$ cat src/rtl/enemy_bullet_ctrl_if.sv
// Bundle between the enemy bullet controller and its environment (enemy, game state, collision judge).
// AIMED_SHOT_EN adds the player x position p_x.
interface enemy_bullet_ctrl_if;
    logic [9:0] enemy_x;
    logic [9:0] enemy_y;
    logic       enemy_alive;
    logic       fire_en;
    logic       hit_ack;
`ifdef AIMED_SHOT_EN
    logic [9:0] p_x;
`endif
    logic [9:0] eb_x;
    logic [9:0] eb_y;
    logic       eb_en;
    logic [7:0] shot_count;

    modport master (
`ifdef AIMED_SHOT_EN
        output p_x,
`endif
        output enemy_x, enemy_y, enemy_alive, fire_en, hit_ack,
        input  eb_x, eb_y, eb_en, shot_count
    );

    modport slave (
`ifdef AIMED_SHOT_EN
        input  p_x,
`endif
        input  enemy_x, enemy_y, enemy_alive, fire_en, hit_ack,
        output eb_x, eb_y, eb_en, shot_count
    );
endinterface

$ cat src/rtl/enemy_bullet_ctrl.sv
// Enemy bullet: spawn under a live enemy, fall at a fixed tick rate, retire on exit/hit, then cool down.
// Optional AIMED_SHOT_EN: bullet x drifts one pixel per tick toward the player.
module enemy_bullet_ctrl #(
    parameter int STEP_DIV       = 250000,
    parameter int SPEED          = 4,
    parameter int COOLDOWN_TICKS = 30,
    parameter int Y_LIMIT        = 480,
    parameter int X_OFFSET       = 20,
    parameter int Y_OFFSET       = 40
) (
    input  logic                clk,
    input  logic                rst,
    enemy_bullet_ctrl_if.slave  eb_bus
);

    typedef enum logic [1:0] {
        ST_IDLE,
        ST_FLY,
        ST_COOL
    } state_t;

    localparam int TICK_W = $clog2(STEP_DIV);
    localparam int COOL_W = $clog2(COOLDOWN_TICKS + 1);

    state_t              r_state;
    state_t              w_next_state;
    logic [TICK_W-1:0]   r_tick_cnt;
    logic [COOL_W-1:0]   r_cool_cnt;
    logic [9:0]          r_eb_x;
    logic [9:0]          r_eb_y;
    logic [7:0]          r_shot_count;
    logic                w_eb_en;
    logic                w_tick;
    logic [10:0]         w_spawn_y;
    logic [10:0]         w_step_y;
    logic                w_can_fire;
    logic                w_hits_bottom;
    logic                w_cool_done;

    assign w_tick        = (r_tick_cnt == TICK_W'(STEP_DIV - 1));
    // Both sums are 11 bits so a position near 1023 cannot wrap past the bound.
    assign w_spawn_y     = {1'b0, eb_bus.enemy_y} + 11'(Y_OFFSET);
    assign w_step_y      = {1'b0, r_eb_y} + 11'(SPEED);
    assign w_can_fire    = eb_bus.fire_en && eb_bus.enemy_alive && (w_spawn_y < 11'(Y_LIMIT));
    assign w_hits_bottom = (w_step_y >= 11'(Y_LIMIT));
    assign w_cool_done   = w_tick && (r_cool_cnt == COOL_W'(COOLDOWN_TICKS - 1));

    // NOTE: sequential state uses non-blocking assignments so every flop samples pre-edge values.
    always_ff @(posedge clk) begin
        if (rst) begin
            r_tick_cnt <= '0;
        end else if (w_tick) begin
            r_tick_cnt <= '0;
        end else begin
            r_tick_cnt <= r_tick_cnt + 1'b1;
        end
    end

    always_ff @(posedge clk) begin
        if (rst) begin
            r_state <= ST_IDLE;
        end else begin
            r_state <= w_next_state;
        end
    end

    // NOTE: next state defaults to the current state so no path through this block infers a latch.
    always_comb begin
        w_next_state = r_state;
        unique case (r_state)
            ST_IDLE: begin
                if (w_can_fire) w_next_state = ST_FLY;
            end
            ST_FLY: begin
                if (!eb_bus.fire_en)                w_next_state = ST_IDLE;
                else if (eb_bus.hit_ack)            w_next_state = ST_COOL;
                else if (w_tick && w_hits_bottom)   w_next_state = ST_COOL;
            end
            ST_COOL: begin
                if (!eb_bus.fire_en)                w_next_state = ST_IDLE;
                else if (w_cool_done)               w_next_state = ST_IDLE;
            end
            default: w_next_state = ST_IDLE;
        endcase
    end

    always_comb begin
        w_eb_en = (r_state == ST_FLY);
    end

`ifdef AIMED_SHOT_EN
    logic [9:0] w_aim_x;
    assign w_aim_x = eb_bus.p_x + 10'(X_OFFSET);
`endif

    always_ff @(posedge clk) begin
        if (rst) begin
            r_eb_x       <= '0;
            r_eb_y       <= '0;
            r_shot_count <= '0;
            r_cool_cnt   <= '0;
        end else begin
            unique case (r_state)
                ST_IDLE: begin
                    if (w_can_fire) begin
                        r_eb_x       <= eb_bus.enemy_x + 10'(X_OFFSET);
                        r_eb_y       <= w_spawn_y[9:0];
                        r_shot_count <= r_shot_count + 1'b1;
                    end
                end
                ST_FLY: begin
                    // Abort leaves position untouched; hit and bottom exit share one cooldown.
                    if (!eb_bus.fire_en) begin
                        r_cool_cnt <= '0;
                    end else if (eb_bus.hit_ack) begin
                        r_cool_cnt <= '0;
                    end else if (w_tick) begin
                        if (w_hits_bottom) begin
                            r_cool_cnt <= '0;
                        end else begin
                            r_eb_y <= w_step_y[9:0];
`ifdef AIMED_SHOT_EN
                            if (r_eb_x < w_aim_x)      r_eb_x <= r_eb_x + 1'b1;
                            else if (r_eb_x > w_aim_x) r_eb_x <= r_eb_x - 1'b1;
`endif
                        end
                    end
                end
                ST_COOL: begin
                    if (eb_bus.fire_en && w_tick) r_cool_cnt <= r_cool_cnt + 1'b1;
                end
                default: r_cool_cnt <= '0;
            endcase
        end
    end

    assign eb_bus.eb_x       = r_eb_x;
    assign eb_bus.eb_y       = r_eb_y;
    assign eb_bus.eb_en      = w_eb_en;
    assign eb_bus.shot_count = r_shot_count;

endmodule

$ cat src/flat_wrapper.sv
// flat-port wrapper written by rule: the top's interface ports become plain ports
module enemy_bullet_ctrl_flat 
#(
    parameter int STEP_DIV       = 250000,
    parameter int SPEED          = 4,
    parameter int COOLDOWN_TICKS = 30,
    parameter int Y_LIMIT        = 480,
    parameter int X_OFFSET       = 20,
    parameter int Y_OFFSET       = 40
)
  (clk, rst, eb_bus_enemy_x, eb_bus_enemy_y, eb_bus_enemy_alive, eb_bus_fire_en, eb_bus_hit_ack, eb_bus_eb_x, eb_bus_eb_y, eb_bus_eb_en, eb_bus_shot_count);
  enemy_bullet_ctrl_if eb_bus_i ();
  input  logic clk;
  input  logic rst;
  input wire logic [$bits(eb_bus_i.enemy_x)-1:0] eb_bus_enemy_x;
  input wire logic [$bits(eb_bus_i.enemy_y)-1:0] eb_bus_enemy_y;
  input wire logic [$bits(eb_bus_i.enemy_alive)-1:0] eb_bus_enemy_alive;
  input wire logic [$bits(eb_bus_i.fire_en)-1:0] eb_bus_fire_en;
  input wire logic [$bits(eb_bus_i.hit_ack)-1:0] eb_bus_hit_ack;
  output wire logic [$bits(eb_bus_i.eb_x)-1:0] eb_bus_eb_x;
  output wire logic [$bits(eb_bus_i.eb_y)-1:0] eb_bus_eb_y;
  output wire logic [$bits(eb_bus_i.eb_en)-1:0] eb_bus_eb_en;
  output wire logic [$bits(eb_bus_i.shot_count)-1:0] eb_bus_shot_count;
  assign eb_bus_i.enemy_x = eb_bus_enemy_x;
  assign eb_bus_i.enemy_y = eb_bus_enemy_y;
  assign eb_bus_i.enemy_alive = eb_bus_enemy_alive;
  assign eb_bus_i.fire_en = eb_bus_fire_en;
  assign eb_bus_i.hit_ack = eb_bus_hit_ack;
  assign eb_bus_eb_x = eb_bus_i.eb_x;
  assign eb_bus_eb_y = eb_bus_i.eb_y;
  assign eb_bus_eb_en = eb_bus_i.eb_en;
  assign eb_bus_shot_count = eb_bus_i.shot_count;
  enemy_bullet_ctrl #(.STEP_DIV(STEP_DIV), .SPEED(SPEED), .COOLDOWN_TICKS(COOLDOWN_TICKS), .Y_LIMIT(Y_LIMIT), .X_OFFSET(X_OFFSET), .Y_OFFSET(Y_OFFSET)) u_core (.clk(clk), .rst(rst), .eb_bus(eb_bus_i));
endmodule
$ cat config.mk
export PLATFORM = asap7
export DESIGN_NAME = enemy_bullet_ctrl_flat
export DESIGN_NICKNAME = d
export VERILOG_FILES = /design/src/rtl/enemy_bullet_ctrl_if.sv /design/src/rtl/enemy_bullet_ctrl.sv /design/src/flat_wrapper.sv
export SDC_FILE = /design/constraint.sdc
export NUM_CORES = 1
export LEC_CHECK = 0
export BUFFER_PORTS_ARGS = -buffer_cell BUFx2_ASAP7_75t_R
export CAP_MARGIN = 15
export CELL_PAD_IN_SITES_DETAIL_PLACEMENT = 1
export CELL_PAD_IN_SITES_GLOBAL_PLACEMENT = 1
export CORE_ASPECT_RATIO = 1.25
export CORE_MARGIN = 1.2
export CORE_UTILIZATION = 40
export CORNER = BC
export CTS_CLUSTER_DIAMETER = 50
export DETAILED_ROUTE_END_ITERATION = 12
export PLACE_DENSITY_LB_ADDON = 0.1
export SLEW_MARGIN = 20
export SYNTH_ARGS = -nofsm -noshare
export SYNTH_HDL_FRONTEND = slang
export SYNTH_SLANG_ARGS = --single-unit
$ cat constraint.sdc
# times in ps, capacitances in fF
create_clock -name clk -period 230 [get_ports clk]
set_input_delay 23 -clock clk [delete_from_list [all_inputs] [get_ports clk]]
set_output_delay 23 -clock clk [all_outputs]
set_load 5 [all_outputs]
==> results of run 1 <==
stage by stage:
stage          power [mW]  std cells  hold slack [ps]  instance area, µm²
2_1_floorplan      0.4500        330            22.46               40.36
3_3_place_gp       0.4810        479            40.05               48.06
3_5_place_dp       0.4818        479            40.22               48.06
4_1_cts            0.7023        491            2.686               49.40
5_1_grt            0.7167        491            2.590               49.41
6_report           0.6978        491            3.670               49.41
sequential cells by signal, summed over array words and instances (netlist names):
signal                    cells
u_core.r_state                2
u_core.eb_bus.shot_count      8
u_core.eb_bus.eb_y           10
u_core.eb_bus.eb_x           10
u_core.r_cool_cnt             5
u_core.r_tick_cnt            18
worst paths after layout:
check	end	cells past startpoint
setup / recovery	u_core.r_tick_cnt[10]	7
hold / removal	u_core.r_state[1]	3
setup reg to reg	u_core.r_tick_cnt[10]	7
hold reg to reg	u_core.eb_bus.eb_x[4]	1
worst min-delay path: cells and delay by family:
family	cells	cell delay (ps)
simple gates	1	12
buf+inv	2	25
where the power goes:
| group | internal, mW | switching [mW] | leakage (nW) |
|---|---|---|---|
| sequential | 0.357 | 0.00519 | 8.75 |
| combinational | 0.0530 | 0.0534 | 23.8 |
| clock | 0.117 | 0.113 | 0.881 |
per-layer routing:
layer | vias to the layer above | track usage [%]
M7 | - | 0
M6 | 0 | 0
M5 | 0 | 2.477
M4 | 37 | 1.937
M3 | 105 | 15.52
M2 | 1615 | 13.22
M1 | 1261 | -
final cells by class:
cell class | count | area [µm²]
Sequential cell | 53 | 15.47
Multi-Input combinational cell | 210 | 21.65
Clock buffer | 8 | 1.050
Fill cell | 726 | 49.22
Inverter | 56 | 2.449
Tap cell | 82 | 2.391
Timing Repair Buffer | 82 | 6.401
cells by family after synthesis:
| group | share of synthesized area (%) |
|---|---|
| buffers and inverters | 8.071 |
| xor gates and xnor gates | 7.202 |
| DFF | 38.36 |
| AOI/OAI and AO/OA | 15.92 |
| and+or+nand+nor | 30.44 |
cell usage in the layout, fill, tap and decap left out, drive strengths merged:
cell,Yosys,routed
BUF,11,90
INV,56,56
DFFHQN,53,53
AND3,31,31
NAND2,23,23
AO21,18,18
NOR2,16,16
OR3,16,16
OR2,16,16
OA211,14,14
AND2,13,13
XNOR2,11,11
OR5,7,7
OAI21,7,7
XOR2,7,7
OA21,7,7
AO32,7,7
OR4,6,6
AND4,3,3
AND5,2,2
AOI22,2,2
AO22,1,1
AOI21,1,1
AOI211,1,1
AO221,1,1
repair_timing:
item	in CTS	in global routing
endpoints found under the hold margin	4	0
hold buffers	4	0
endpoints found under the setup margin	0	1
gates resized for setup	0	1
==> implementation parameters, run 1 <==
Parameter                              Value

Outcome
  Result of the run    completed

Clocking
  H-tree depth    2
  # clock sinks    53
  Post-CTS clock slew at the launch and capture registers of the worst setup and hold paths    between 20 and 25 ps
  CTS tree    built
  # Post-CTS Setup Buffers    0
  Clock Path Buffers    2
  Clock insertion delay at the later pin of the skew report    about 44 ps
  Clock buffer count from CTS    5
  Cell chosen for the clock root    BUFx4_ASAP7_75t_R

Logic synthesis
  Leading cell types by total area after synthesis    DFFHQNx1_ASAP7_75t_R, AND3x1_ASAP7_75t_R, INVx1_ASAP7_75t_R
  Synthesized netlist cell count    330
  Post-synthesis average cell area    between 0.1 and 0.15 µm²
  Count of yosys warnings during synthesis    1
  Number of nets in the synthesized netlist    355
  Commonest cells in the synthesized netlist    INVx1_ASAP7_75t_R, DFFHQNx1_ASAP7_75t_R, AND3x1_ASAP7_75t_R
  Number of distinct library cells after synthesis    32
  Biggest area consumer among synthesized cells    DFFHQNx1_ASAP7_75t_R
  Most repeated cell in the gate-level netlist after synthesis    INVx1_ASAP7_75t_R
  Sequential-to-total area share from yosys stat    a little under two fifths
  Synth top area share    between 30% and 40%
  Post-synthesis cell area    40.29 µm²
  Async set-reset flop share out of synthesis    0%
  Most instantiated flip-flop cell in the synthesis netlist    DFFHQNx1_ASAP7_75t_R
  Total of flip-flops plus latches after synthesis    53

Power
  Total leakage power    about 33 nW
  Pwr per Cell Area    between 10000 and 15000 nW/µm²
  VDD IR max    between 5000 and 6000 µV

Timing
  Number of hold-slack violations in the final timing report    0
  Worst Tran Pin Value    between 70 and 80 ps
  Final period demand of the worst path    about 220 ps
  Clock Skews    about 2.8 ps
  Number of pins exceeding their max-slew limit in the final report    0
  Final setup violation count    0
  Setup_tns    0 ps
  Relative slew slack    roughly three quarters
  Top achievable clock speed    about 4500 MHz
  Final Cycle Share    a little over nine tenths
  Unrepaired setup endpoints after global routing    no
  Least setup slack across all paths after layout    between 7 and 8 ps

Floorplanning
  Vert. Die Dim    roughly 14 µm
  Die X    between 10 and 15 µm
  Cell row count    41
  I/O pin total    54
  Core outline area    98.63 µm²
  Overall die area    around 150 µm²
  Starting density of the core    about two fifths

Cells and area
  Layout Area Growth over Synthesis    22.66%
  Total Nets Final    roughly 430
  Final antenna diode count    0
  Core Util, Final    50.10%
  Fraction of final layout cells sized beyond drive strength 1    around two fifths

Hold path
  HP Start    eb_bus_fire_en
  Type of the worst min-delay path    in2reg

Global routing
  Largest net degree at the start of global routing    16
  Global-route wire length before repair    around 1400 µm
  Vias in the first global route    ~3.1k
  Total overflow reported by the global router    0
  GRT Overall Usage    roughly 6.9%

Worst setup path
  Crit path max fanout    5
  Worst setup path class    reg2reg
  CP Launch Point    u_core.r_tick_cnt[0]
  Launch instance of the worst register-to-register path    u_core.r_tick_cnt[0]
  Arrival time at the worst endpoint    260 ps
  Top delay family on crit path    simple AND/OR/NAND/NOR gates
  Slowest Stage Delay on Critical Path    between 40 and 50 ps
  Slowest CP cell    DFFHQNx2_ASAP7_75t_R
  Startpoint class of the critical path    flip-flop
  Critical-path cell list    OR5x1 > BUFx6f > OR3x4 > OR3x1 > OR2x2 > NAND2x1 > AND3x1
  CP required    approximately 270 ps
  Critical path buffer and inverter count    1
  Crit end category    flip-flop
  Slack of the worst reg-to-reg path    around 7 ps

Detailed routing
  Detailed-routed wire length on M3    approximately 440 µm
  Number of nets still failing antenna checks after routing    0
  DR iter-0 viols    35
  First-pass DRT Iterations    4
  Number of remaining DRC errors    0
  Top routing layer in use    M5
  Via density per instance    6.147
  WL/cell    about 1.7 µm
  Vias    3018
  Total Routed Length    842 µm
  M2 Wirelength    ~300 µm
  M4 wirelength from detailed routing    between 50 and 60 µm

Placement
  GPL Wtd Cong    between 0.5 and 0.6
  Final HPWL from detailed placement    666.8 µm
  Worst slack at placement    6.266 ps
  Port buffer count    53

Run
  Maximum capacitance violations    0
(Power assumes the default switching activity.)
==> inputs of run 2 (changes only) <==
REMOVE_ABC_BUFFERS = 1   (was default)
==> run 2 against run 1 <==
Against the previous run:
- total power is 7.7% lower
- register-to-register slack gained 3 ps
- sequential power barely moved
- maximum frequency grew 1.3%
- critical path type unchanged
- critical endpoint is now u_core.r_tick_cnt[15]
- largest power group unchanged
==> implementation parameters, run 2 (synthesized netlist as in run 1, its figures left out) <==
Parameter                              Value

Placement
  Final HPWL from detailed placement    654.6 µm (-1.8%)
  Worst slack at placement    6.695 ps (+0.4285 ps)
  GPL Wtd Cong    0.5242 (-1.3%)
  Placed instance area    48.16 µm² (+0.21%)
  Port buffer count    53 (unchanged)

Floorplanning
  Core outline area    98.63 µm² (unchanged)
  Cell row count    41 (unchanged)
  I/O pin total    54 (unchanged)
  Starting density of the core    40.84% (unchanged)
  Overall die area    154.9 µm² (unchanged)
  Die X    11.38 µm (unchanged)
  Vert. Die Dim    13.62 µm (unchanged)

Global routing
  Largest net degree at the start of global routing    17 (+1)
  Total overflow reported by the global router    0 (unchanged)
  Global-route wire length before repair    1353 µm (-2.7%)
  Vias in the first global route    3125 (-0.032%)
  GRT Overall Usage    6.723% (-0.16 points)

Outcome
  Result of the run    completed

Detailed routing
  Via density per instance    6.128 (-0.30%)
  DR iter-0 viols    42 (+20%)
  Number of nets still failing antenna checks after routing    0 (unchanged)
  WL/cell    1.683 µm (-1.9%)
  Vias    3015 (-0.099%)
  Number of remaining DRC errors    0 (unchanged)
  First-pass DRT Iterations    2 (-2)
  Total Routed Length    828 µm (-1.7%)

Worst setup path
  Worst path most repeated cell    OR5x1_ASAP7_75t_R
  Crit end category    flip-flop
  Worst setup path class    reg2reg
  Critical-path cell list    OR5x1 > OR5x1 > OR3x2 > OR2x4 > XOR2x2 > AND2x2
  Arrival time at the worst endpoint    257 ps (-3 ps)
  Slowest Stage Delay on Critical Path    44 ps (-3 ps)
  CP required    267 ps (about the same)
  Slowest CP cell    DFFHQNx1_ASAP7_75t_R
  Crit path max fanout    4 (-1)
  Startpoint class of the critical path    flip-flop

Clocking
  Clock buffer count from CTS    5 (unchanged)
  Cell chosen for the clock root    BUFx4_ASAP7_75t_R
  H-tree depth    2 (unchanged)
  CTS tree    built
  # clock sinks    53 (unchanged)
  Post-CTS clock slew at the launch and capture registers of the worst setup and hold paths    21 ps (about the same)
  # Post-CTS Setup Buffers    0 (unchanged)
  Clock insertion delay at the later pin of the skew report    44 ps (about the same)
  Clock Path Buffers    2 (unchanged)

Cells and area
  Commonest cells after routing, fill and taps aside    BUFx2_ASAP7_75t_R, INVx1_ASAP7_75t_R, DFFHQNx1_ASAP7_75t_R
  Total Nets Final    435 (+0.46%)
  Final Cell Area    49.15 µm² (-0.53%)
  Fraction of final layout cells sized beyond drive strength 1    39.51% (-0.34 points)
  Layout Area Growth over Synthesis    22.00%
  Register with the most flip-flops    u_core.r_tick_cnt
  Most frequent standard cell in the layout excluding fill and tap cells    BUFx2_ASAP7_75t_R
  Sequential standard cell area    15.45 µm² (about the same)
  Number of flip-flops under the largest register name    18 (unchanged)
  Area used by multi-input combinational logic    21.58 µm² (-0.34%)
  Final antenna diode count    0 (unchanged)
  Fillers    722 (-0.55%)

Power
  Pwr per Cell Area    13100 nW/µm² (-7.2%)
  Total design power    643.9 µW (-7.7%)
  VDD IR max    4482 µV (-17%)
  Total leakage power    33.13 nW (-1.0%)

Timing
  Least setup slack across all paths after layout    9.995 ps (+2.934 ps)
  Number of pins exceeding their max-slew limit in the final report    0 (unchanged)
  Relative slew slack    80.42% (+4.1 points)
  Number of hold-slack violations in the final timing report    0 (unchanged)
  Unrepaired setup endpoints after global routing    no
  Top achievable clock speed    4545 MHz (+1.3%)
  Final period demand of the worst path    220.0 ps (-2.934 ps)
  Final setup violation count    0 (unchanged)
  Clock Skews    2.827 ps (+0.06412 ps)
  Worst Tran Pin Value    62.65 ps (-13.27 ps)
  Final Cycle Share    95.65% (-1.3 points)

Hold path
  Type of the worst min-delay path    in2reg

Run
  Maximum capacitance violations    0 (unchanged)
## run 2: through the flow
stage / TNS [ps] / std cells / utilization [%] / hold WS, ps
final: 0 / 492 / 49.83 / 2.152
after global routing: 0 / 492 / 49.83 / 1.168
after CTS: 0 / 492 / 49.83 / 1.961
after detailed placement: 0 / 481 / 48.82 / 38.88
after global placement: 0 / 481 / 48.82 / 38.68
after floorplan: -172.7 / 319 / - / 18.26
## run 2: cell type report
class,instances,area share (%)
Tap cell,82,4.865
Inverter,56,4.984
Clock buffer,7,1.424
Sequential cell,53,31.44
Multi-Input combinational cell,210,43.90
Timing Repair Buffer,84,13.38
## run 2: final timing paths
path	start	to	slack, ps	cells after the start
max reg2reg	u_core.r_tick_cnt[3]	u_core.r_tick_cnt[15]	10	6
min	eb_bus_fire_en	u_core.r_state[1]	2	3
min reg2reg	u_core.eb_bus.eb_x[4]	u_core.eb_bus.eb_x[4]	42	1
max	u_core.r_tick_cnt[3]	u_core.r_tick_cnt[15]	10	6
## run 2: repair_timing
action | 4_1_cts | 5_1_grt
resized for setup | 0 | 0
hold buffers | 4 | 0
setup endpoints to repair | 0 | 0
hold endpoints to repair | 4 | 0
## run 2: routing by layer
metal | global-route usage (%) | vias up | share of wire [%] | routed length (µm)
M6 | 0 | 0 | 0 | 0
M5 | 2.585 | 0 | 5.0 | 41
M4 | 2.017 | 37 | 5.3 | 44
M2 | 13.34 | 1634 | 39 | 319
M1 | - | 1265 | - | -
M7 | 0 | - | 0 | 0
M3 | 14.60 | 79 | 51 | 424
## run 2: critical path, delay by kind of cell, from the launching register on
| kind | cells | cell delay (ps) |
|---|---|---|
| flops | 1 | 44 |
| xor+xnor | 1 | 24 |
| simple gates | 5 | 144 |
## run 2: where the power goes
part	internal (mW)	total, mW	switching (mW)
clock	0.0687	0.175	0.107
sequential	0.357	0.362	0.00490
combinational	0.0534	0.107	0.0535
